## config.mk

```make
export PLATFORM = asap7
export DESIGN_NAME = seq_detector_n
export DESIGN_NICKNAME = d
export VERILOG_FILES = /design/src/rtl/seq_det_pkg.sv /design/src/rtl/sat_counter.sv /design/src/rtl/seq_detector_n.sv
export SDC_FILE = /design/constraint.sdc
export NUM_CORES = 1
export LEC_CHECK = 0
export ABC_AREA = 1
export BUFFER_PORTS_ARGS = -buffer_cell BUFx2_ASAP7_75t_R
export CELL_PAD_IN_SITES_DETAIL_PLACEMENT = 0
export CELL_PAD_IN_SITES_GLOBAL_PLACEMENT = 1
export CORE_UTILIZATION = 35
export CORNER = TC
export CTS_BUF_LIST = BUFx2_ASAP7_75t_R
export DETAILED_ROUTE_END_ITERATION = 8
export GPL_ROUTABILITY_DRIVEN = 0
export GPL_TIMING_DRIVEN = 1
export HOLD_SLACK_MARGIN = 2.0
export PLACE_DENSITY_LB_ADDON = 0.1
export SLEW_MARGIN = 20
export SYNTH_ARGS = -nofsm -noshare
export SYNTH_HDL_FRONTEND = slang
export SYNTH_SLANG_ARGS = --single-unit
export TNS_END_PERCENT = 10
```

## constraint.sdc

```tcl
# times in ps, capacitances in fF
create_clock -name clk -period 282 [get_ports clk]
set_clock_uncertainty 5 [all_clocks]
set_input_delay 56.4 -clock clk [delete_from_list [all_inputs] [get_ports clk]]
set_output_delay 56.4 -clock clk [all_outputs]
set_load 3 [all_outputs]
```

## src/rtl/seq_det_pkg.sv

```systemverilog
// Shared constants, types and the masked comparison used by the serial pattern detector.
package seq_det_pkg;

  localparam logic [7:0] HDLC_FLAG = 8'h7E;
  localparam int         MAX_N     = 32;

  typedef enum logic {
    NON_OVERLAP = 1'b0,
    OVERLAP     = 1'b1
  } match_mode_e;

  // Operands are zero-extended to MAX_N by the caller, so unused upper bits compare equal.
  function automatic logic masked_eq(input logic [MAX_N-1:0] history,
                                     input logic [MAX_N-1:0] pattern,
                                     input logic [MAX_N-1:0] mask);
    return ((history ^ pattern) & mask) == '0;
  endfunction

endpackage

```

## src/rtl/sat_counter.sv

```systemverilog
// Saturating up-counter; a synchronous clear takes priority over an increment.
module sat_counter #(
  parameter int W = 8
) (
  input  logic         clk,
  input  logic         rst,
  input  logic         inc,
  input  logic         clr,
  output logic [W-1:0] q
);

  logic [W-1:0] q_q, q_d;

  always_comb begin
    q_d = q_q;
    if (clr) begin
      q_d = '0;
    end else if (inc && (q_q != '1)) begin
      q_d = q_q + 1'b1;
    end
  end

  always_ff @(posedge clk or posedge rst) begin
    if (rst) begin
      q_q <= '0;
    end else begin
      q_q <= q_d;
    end
  end

  assign q = q_q;

endmodule

```

## src/rtl/seq_detector_n.sv

```systemverilog
// Serial pattern detector: compares the last N accepted bits against a programmable,
// maskable pattern and emits a registered one-cycle find pulse plus a saturating count.
module seq_detector_n
  import seq_det_pkg::*;
#(
  parameter int             N               = 8,
  parameter logic [N-1:0]   DEFAULT_PATTERN = N'(HDLC_FLAG),
  parameter int             CNT_W           = 8
) (
  input  logic             clk,
  input  logic             rst,
  input  logic             in,
  input  logic             in_valid,
  input  logic             overlap,
  input  logic             cfg_load,
  input  logic [N-1:0]     cfg_pattern,
  input  logic [N-1:0]     cfg_mask,
  input  logic             cnt_clr,
  output logic             find,
  output logic [CNT_W-1:0] match_cnt,
  output logic             busy
);

  localparam int             FW        = $clog2(N + 1);
  localparam logic [FW-1:0] FILL_FULL = FW'(N);

  logic [N-1:0]  history_q, history_d;
  logic [N-1:0]  pattern_q, pattern_d;
  logic [N-1:0]  mask_q, mask_d;
  logic [FW-1:0] fill_q, fill_d;
  logic          find_q, find_d;
  logic [FW-1:0] fill_inc;
  logic          match;
  match_mode_e   mode;

  assign mode     = match_mode_e'(overlap);
  assign fill_inc = (fill_q == FILL_FULL) ? fill_q : fill_q + 1'b1;

  // Stream has no back-pressure: a bit is taken on every edge where in_valid is high,
  // unless cfg_load is also high, in which case the bit is dropped.
  always_comb begin
    history_d = history_q;
    pattern_d = pattern_q;
    mask_d    = mask_q;
    fill_d    = fill_q;
    find_d    = 1'b0;
    match     = 1'b0;
    if (cfg_load) begin
      pattern_d = cfg_pattern;
      mask_d    = cfg_mask;
      fill_d    = '0;
    end else if (in_valid) begin
      history_d = {history_q[N-2:0], in};
      fill_d    = fill_inc;
      match     = (fill_inc == FILL_FULL) &&
                  masked_eq(MAX_N'(history_d), MAX_N'(pattern_q), MAX_N'(mask_q));
      find_d    = match;
      // Non-overlapping mode restarts the history window after every hit.
      if (match && (mode == NON_OVERLAP)) begin
        fill_d = '0;
      end
    end
  end

  always_ff @(posedge clk or posedge rst) begin
    if (rst) begin
      history_q <= '0;
      pattern_q <= DEFAULT_PATTERN;
      mask_q    <= '1;
      fill_q    <= '0;
      find_q    <= 1'b0;
    end else begin
      history_q <= history_d;
      pattern_q <= pattern_d;
      mask_q    <= mask_d;
      fill_q    <= fill_d;
      find_q    <= find_d;
    end
  end

  sat_counter #(.W(CNT_W)) u_match_cnt (
    .clk (clk),
    .rst (rst),
    .inc (match),
    .clr (cnt_clr),
    .q   (match_cnt)
  );

  assign find = find_q;
  assign busy = (fill_q < FILL_FULL);

endmodule

```

After elaboration in Yosys (flattened, before gate mapping)
Cells that the tools add are included.
{"block": "classes", "addsub": 2, "order_cmp": 1, "n_eq_ne": 3, "mux": 8, "bitwise": 4, "reduce_logical": 7}
{"op": "32-bit logical NOT", "n": 1}
{"op": "4-bit 2-to-1 mux", "n": 4}
{"op": "8-bit 2-to-1 mux", "n": 2}
{"op": "8-bit by 1-bit adder with 8-bit output, second input constant", "n": 1}
{"op": "8-bit AND", "n": 1}
{"op": "4-bit equality test, second input constant", "n": 2}
{"op": "8-bit != test, second input constant", "n": 1}
{"op": "8-bit bitwise XOR", "n": 1}
{"op": "4-bit by 1-bit adder with 4-bit output, second input constant", "n": 1}
{"op": "4-bit < comparator, second input constant", "n": 1}
{"op": "2-bit nonzero test", "n": 2}
{"op": "1-bit logical AND", "n": 3}
{"op": "1-bit 2-to-1 mux", "n": 2}
{"op": "1-bit NOT", "n": 2}
{"op": "2-bit AND reduction", "n": 1}
{"block": "totals", "ff_bits": 36, "input_bits": 23, "output_inout_bits": 10, "elab_cells": 31}

Longest topological paths before layout
{"block": "depth", "ltp_word": 9, "ltp_mapped": 9}

Modules after synthesis
From an unflattened synthesis, not the netlist that was laid out.
{"block": "hier_totals", "cells_unflattened": 207, "hier_area_um2": 29.568}
{"mod": "seq_detector_n", "instances": 1, "cells_per_inst": 141, "area_each_um2": 21.010, "seq_area_each_um2": 10.614}
{"mod": "sat_counter", "instances": 1, "cells_per_inst": 66, "area_each_um2": 8.558, "seq_area_each_um2": 3.033}

Worst setup path after synthesis
No wires, ideal clock.
{"block": "synth_timing", "path_type": "reg-to-reg", "from": "reg fill_q[3]", "to": "reg u_match_cnt.q_q[2], in the netlist u_match_cnt.q[2]", "setup_time_ps": 22.2, "arrival_time_ps": 254.0, "required_ps": 254.8, "setup_slack_ps": 0.9, "path_stages_with_launch": 10, "n_path_buf": 0, "synth_period_minus_slack_ps": 281.1, "cell_sequence": "DFFASRHQNx1 INVx1 NAND2x1 NOR2x1 AOI21x1 NOR2x1 NAND3x2 NOR3x2 OAI21x1 NAND2x2"}
{"block": "synth_via", "elab_chain_cells": 8}
{"element": "from (decl)", "line": "seq_detector_n.sv:30", "text": "logic [FW-1:0] fill_q, fill_d;"}
{"element": "from (signal assigned)", "line": "seq_detector_n.sv:76", "text": "fill_q <= fill_d;"}
{"element": "4-bit by 1-bit adder with 4-bit output or 4-bit equality test (tied branches)", "line": "seq_detector_n.sv:37", "text": "assign fill_inc = (fill_q == FILL_FULL) ? fill_q : fill_q + 1'b1;"}
{"element": "4-bit 2-to-1 mux (*)", "line": "seq_detector_n.sv:37"}
{"element": "4-bit equality test (*)", "line": "seq_detector_n.sv:55", "text": "match = (fill_inc == FILL_FULL) &&"}
{"element": "1-bit logical AND (*)", "line": "seq_detector_n.sv:55"}
{"element": "1-bit 2-to-1 mux (*)", "line": "seq_detector_n.sv:52", "text": "end else if (in_valid) begin"}
{"element": "1-bit 2-to-1 mux (*)", "line": "seq_detector_n.sv:48", "text": "if (cfg_load) begin"}
{"element": "1-bit logical AND (*)", "line": "sat_counter.sv:18", "text": "end else if (inc && (q_q != '1)) begin"}
{"element": "2-bit nonzero test (no source line) (*)"}
{"element": "to (signal assigned)", "line": "sat_counter.sv:27", "text": "q_q <= q_d;"}
{"element": "to (decl)", "line": "sat_counter.sv:12", "text": "logic [W-1:0] q_q, q_d;"}
Every way passes the cells marked *; elsewhere a longest branch is shown, timed or not.
A chain may end at the register's enable or synchronous reset.

Worst setup path in the final report
{"block": "layout_timing", "from": "reg u_match_cnt.q_q[0], in the netlist u_match_cnt.q[0]", "to": "reg u_match_cnt.q_q[2], in the netlist u_match_cnt.q[2]"}
{"block": "layout_via", "elab_chain_cells": 3}
{"element": "8-bit by 1-bit adder with 8-bit output or 8-bit != test (tied branches)", "line": "sat_counter.sv:19, sat_counter.sv:18"}
{"element": "8-bit 2-to-1 mux or 1-bit logical AND (tied branches)", "line": "sat_counter.sv:18"}
{"element": "8-bit 2-to-1 mux or 2-bit nonzero test (tied branches)"}
Parallel ways exist; a longest one is shown, timed or not. The select of a mux whose other input is x is not followed.

==> impl_results.html <==
<table>
<tr><th>Metric</th><th>Value</th></tr>
<tr><th colspan="2">GRT</th></tr>
<tr><td>Wire length of the first global-routing pass</td><td>roughly 930 µm</td></tr>
<tr><td>Remaining global-route overflow</td><td>0</td></tr>
<tr><td>Largest net degree at the start of global routing</td><td>37</td></tr>
<tr><td>Number of global-route vias before repair</td><td>2041</td></tr>
<tr><td>Global-route total usage across every layer</td><td>under 10%</td></tr>
<tr><th colspan="2">Finish</th></tr>
<tr><td>Fraction of layout cells with a size suffix above 1</td><td>around a third</td></tr>
<tr><td>Number of fillers in the final layout</td><td>525</td></tr>
<tr><td>Filler-free cell count of the finished design</td><td>380</td></tr>
<tr><td>Most frequent cells in the layout</td><td>NOR2x1_ASAP7_75t_R, BUFx2_ASAP7_75t_R, DFFASRHQNx1_ASAP7_75t_R, TIEHIx1_ASAP7_75t_R, AO21x1_ASAP7_75t_R</td></tr>
<tr><td>Most common library cell in the layout ignoring fill and taps</td><td>NOR2x1_ASAP7_75t_R</td></tr>
<tr><td>Post-route cell area</td><td>39.99 µm²</td></tr>
<tr><td>Area growth from synthesis to layout</td><td>24.40%</td></tr>
<tr><td>Nets</td><td>332</td></tr>
<tr><td>Share of the core filled with cells</td><td>44.28%</td></tr>
<tr><td>Antenna cell count</td><td>0</td></tr>
<tr><th colspan="2">Synthesis</th></tr>
<tr><td>Number of unique standard cell types used by synthesis</td><td>28</td></tr>
<tr><td>Portion of the post-synthesis area used by sequential elements</td><td>approximately 42%</td></tr>
<tr><td>Mean area per synthesized cell</td><td>0.1448 µm²</td></tr>
<tr><td>Number of cells produced by synthesis</td><td>about 220</td></tr>
<tr><td>Number of storage elements in the synthesis netlist</td><td>36</td></tr>
<tr><td>Cell area after synthesis</td><td>32.15 µm²</td></tr>
<tr><td>Number of warnings issued by yosys</td><td>1</td></tr>
<tr><th colspan="2">CTS</th></tr>
<tr><td>Clock net sink count</td><td>36</td></tr>
<tr><td>Htree depth</td><td>2</td></tr>
<tr><td>CTS tree</td><td>done</td></tr>
<tr><td>Inserted Clock Buffers</td><td>5</td></tr>
<tr><td>Clock insertion delay at the later pin of the skew report</td><td>54 ps</td></tr>
<tr><td>Deepest clock path buffer count</td><td>2</td></tr>
<tr><td>CTS Root Buffer Type</td><td>BUFx2_ASAP7_75t_R</td></tr>
<tr><td>Count of hold buffers inserted by post-cts repair</td><td>0</td></tr>
<tr><td>Register clock-pin slew on the reported worst setup and hold paths</td><td>about 38 ps</td></tr>
<tr><th colspan="2">Place</th></tr>
<tr><td>Post-detailed-placement half-perimeter wirelength</td><td>415 µm</td></tr>
<tr><td>Placed Cells incl. Taps</td><td>around 370</td></tr>
<tr><td>Pre-CTS setup slack</td><td>roughly 2 ps</td></tr>
<tr><td>Number of buffers inserted by port buffering</td><td>32</td></tr>
<tr><td>Placed Area</td><td>39.00 µm²</td></tr>
<tr><th colspan="2">Die</th></tr>
<tr><td>Count of pins on the block boundary</td><td>33</td></tr>
<tr><td>Die area</td><td>134.2 µm²</td></tr>
<tr><td>Initial cell density of the core</td><td>35.59%</td></tr>
<tr><td>Die Height</td><td>11.58 µm</td></tr>
<tr><td>Std-Cell Rows</td><td>35</td></tr>
<tr><td>DIE WIDTH</td><td>between 10 and 15 µm</td></tr>
<tr><td>Floorplan core area</td><td>90.32 µm²</td></tr>
<tr><th colspan="2">Detailed routing</th></tr>
<tr><td>Via-per-instance ratio</td><td>5.287</td></tr>
<tr><td>DRC viols</td><td>0</td></tr>
<tr><td>Post-detailed-route wirelength per cell</td><td>1.397 µm</td></tr>
<tr><td>Antenna Violating Nets Remaining</td><td>0</td></tr>
<tr><td>Total via count after detailed routing</td><td>approximately 2000</td></tr>
<tr><td>Iteration count of the initial detailed-routing pass</td><td>2</td></tr>
<tr><td>Drt initial violations</td><td>59</td></tr>
<tr><td>Drt total wl</td><td>531 µm</td></tr>
<tr><th colspan="2">STA</th></tr>
<tr><td>Unrepaired setup endpoints after global routing</td><td>true</td></tr>
<tr><td>Hold Violations, Final</td><td>0</td></tr>
<tr><td>Max-Slew Margin vs Limit</td><td>77.71%</td></tr>
<tr><td>Final critical path time including I/O delays and setup</td><td>277.5 ps</td></tr>
<tr><td>Final setup fails</td><td>0</td></tr>
<tr><td>Setup tns final</td><td>0 ps</td></tr>
<tr><td>Pins over their slew limit</td><td>0</td></tr>
<tr><td>F_max</td><td>3604 MHz</td></tr>
<tr><td>Final Worst Setup Slack</td><td>4.525 ps</td></tr>
<tr><td>Post-route worst hold slack</td><td>8.887 ps</td></tr>
<tr><td>Slew at the pin with the worst max-slew slack</td><td>about 71 ps</td></tr>
<tr><td>Final period utilization</td><td>98.40%</td></tr>
<tr><th colspan="2">Outcome</th></tr>
<tr><td>Status</td><td>finished clean</td></tr>
<tr><th colspan="2">Critical path</th></tr>
<tr><td>Startpoint-to-endpoint class of the critical path</td><td>flop to flop</td></tr>
<tr><td>Worst setup EP type</td><td>flop</td></tr>
<tr><td>Crit path DAT</td><td>313 ps</td></tr>
<tr><td>Cell repeated most along the worst path</td><td>NOR2x2_ASAP7_75t_R</td></tr>
<tr><td>Required time of the critical path</td><td>318 ps</td></tr>
<tr><td>Slowest stage delay, CP</td><td>76 ps</td></tr>
<tr><td>Max stage delay cell, worst path</td><td>DFFASRHQNx1_ASAP7_75t_R</td></tr>
<tr><td>Ordered list of cells on the worst path</td><td>NOR2x2, NAND3x2, NOR2x2, NAND3x2, NOR2x2, NOR3x2, OAI21x1, NAND2x2</td></tr>
<tr><td>Element type at the critical path start</td><td>flop</td></tr>
<tr><td>Critical path peak fanout</td><td>7</td></tr>
<tr><th colspan="2">Pwr</th></tr>
<tr><td>Worst vdd rail ir drop</td><td>between 2 and 2.5 mV</td></tr>
<tr><td>Power Dens Cells</td><td>7361 mW/mm²</td></tr>
<tr><td>Power after layout</td><td>0.2944 mW</td></tr>
<tr><td>Leakage Power</td><td>27.67 nW</td></tr>
<tr><th colspan="2">Min path</th></tr>
<tr><td>Type of the tightest min-delay check</td><td>input pin to flop</td></tr>
<tr><th colspan="2">Job</th></tr>
<tr><td>Max-capacitance violation count</td><td>0</td></tr>
</table>
==> critical path: cells and delay by family, from the launching register on <==
family | cells | cell delay, ps
AOI/OAI and AO/OA | 1 | 21
and+or+nand+nor | 7 | 159
DFF | 1 | 76
==> layout make-up <==
type	instances	area, µm²	area share (%)
clock buffer	5	0.3645	0.9114
clock inverter	3	0.2187	0.5468
inverter	29	1.458	3.646
multi-input combinational	151	16.66	41.67
sequential	36	13.65	34.12
tap	70	2.041	5.104
tie	36	1.575	3.937
timing repair buffer	50	4.024	10.06
==> worst paths after layout <==
path / end / startpoint / cells past startpoint / slack, ps
worst max-delay path: u_match_cnt.q[2] / u_match_cnt.q[0] / 8 / 5
worst min-delay path: mask_q[7] / cfg_mask[7] / 2 / 9
worst max register to register: u_match_cnt.q[2] / u_match_cnt.q[0] / 8 / 5
worst min register to register: u_match_cnt.q[7] / u_match_cnt.q[7] / 1 / 62
max in group asynchronous: pattern_q[4] / rst / 3 / 202
min in group asynchronous: pattern_q[7] / rst / 3 / 19
==> cells by family (layout without fill, tap and decap cells) <==
family,after synthesis,after routing,synth area share (%)
AO/OA/AOI/OAI,57,57,18.00
XOR/XNOR,4,4,2.086
buffers and inverters,34,87,5.760
flip-flops,36,36,42.45
other,1,36,0.1361
AND/OR/NAND/NOR,90,90,31.56
==> Yosys cell counts <==
master / number / area share (%)
AOI21x1_ASAP7_75t_R: 5 / 1.8
INVx2_ASAP7_75t_R: 4 / 0.73
AO32x1_ASAP7_75t_R: 1 / 0.36
INVx3_ASAP7_75t_R: 3 / 0.68
BUFx2_ASAP7_75t_R: 3 / 0.68
INVx1_ASAP7_75t_R: 21 / 2.9
OAI21x1_ASAP7_75t_R: 16 / 5.8
DFFASRHQNx1_ASAP7_75t_R: 36 / 42
AO21x1_ASAP7_75t_R: 30 / 8.2
OR3x1_ASAP7_75t_R: 1 / 0.27
NOR2x1_ASAP7_75t_R: 40 / 11
NAND2x2_ASAP7_75t_R: 8 / 3.6
OR2x2_ASAP7_75t_R: 1 / 0.27
XNOR2x1_ASAP7_75t_R: 2 / 1.1
XOR2x2_ASAP7_75t_R: 2 / 1.0
INVx4_ASAP7_75t_R: 1 / 0.27
BUFx3_ASAP7_75t_R: 2 / 0.54
OA21x2_ASAP7_75t_R: 3 / 0.95
AND2x2_ASAP7_75t_R: 6 / 1.6
OAI22x1_ASAP7_75t_R: 1 / 0.45
AOI22x1_ASAP7_75t_R: 1 / 0.45
NOR2x2_ASAP7_75t_R: 9 / 4.1
NAND3x2_ASAP7_75t_R: 4 / 3.6
AND2x4_ASAP7_75t_R: 1 / 0.45
NOR3x2_ASAP7_75t_R: 2 / 1.8
TIEHIx1_ASAP7_75t_R: 1 / 0.14
NAND2x1_ASAP7_75t_R: 13 / 3.5
AND3x1_ASAP7_75t_R: 5 / 1.4
==> power by group <==
part / total (mW) / internal (mW) / switching, mW
Combinational: 0.0832 / 0.0363 / 0.0469
Clock: 0.0781 / 0.0223 / 0.0558
Sequential: 0.133 / 0.120 / 0.0132
==> routing by layer <==
metal | routed length, µm | up-vias | share of wire (%) | GRT usage (%)
M1 | - | 832 | - | -
M2 | 227 | 1096 | 43 | 12.50
M3 | 253 | 60 | 48 | 10.19
M4 | 33 | 21 | 6.2 | 2.111
M5 | 16 | 0 | 3.0 | 1.539
M6 | 0 | 0 | 0 | 0
M7 | 0 | - | 0 | 0
==> sequential cells by signal (all words and copies together) (netlist names) <==
signal	flops
find	1
u_match_cnt.q	8
pattern_q	8
fill_q	4
history_q	7
mask_q	8
==> timing repair <==
action,4_1_cts,5_1_grt
setup endpoints to repair,7,7
resized for setup,0,1
setup buffers,4,0
pin swaps,3,6
No activity file was read; power rests on OpenSTA's default activity.
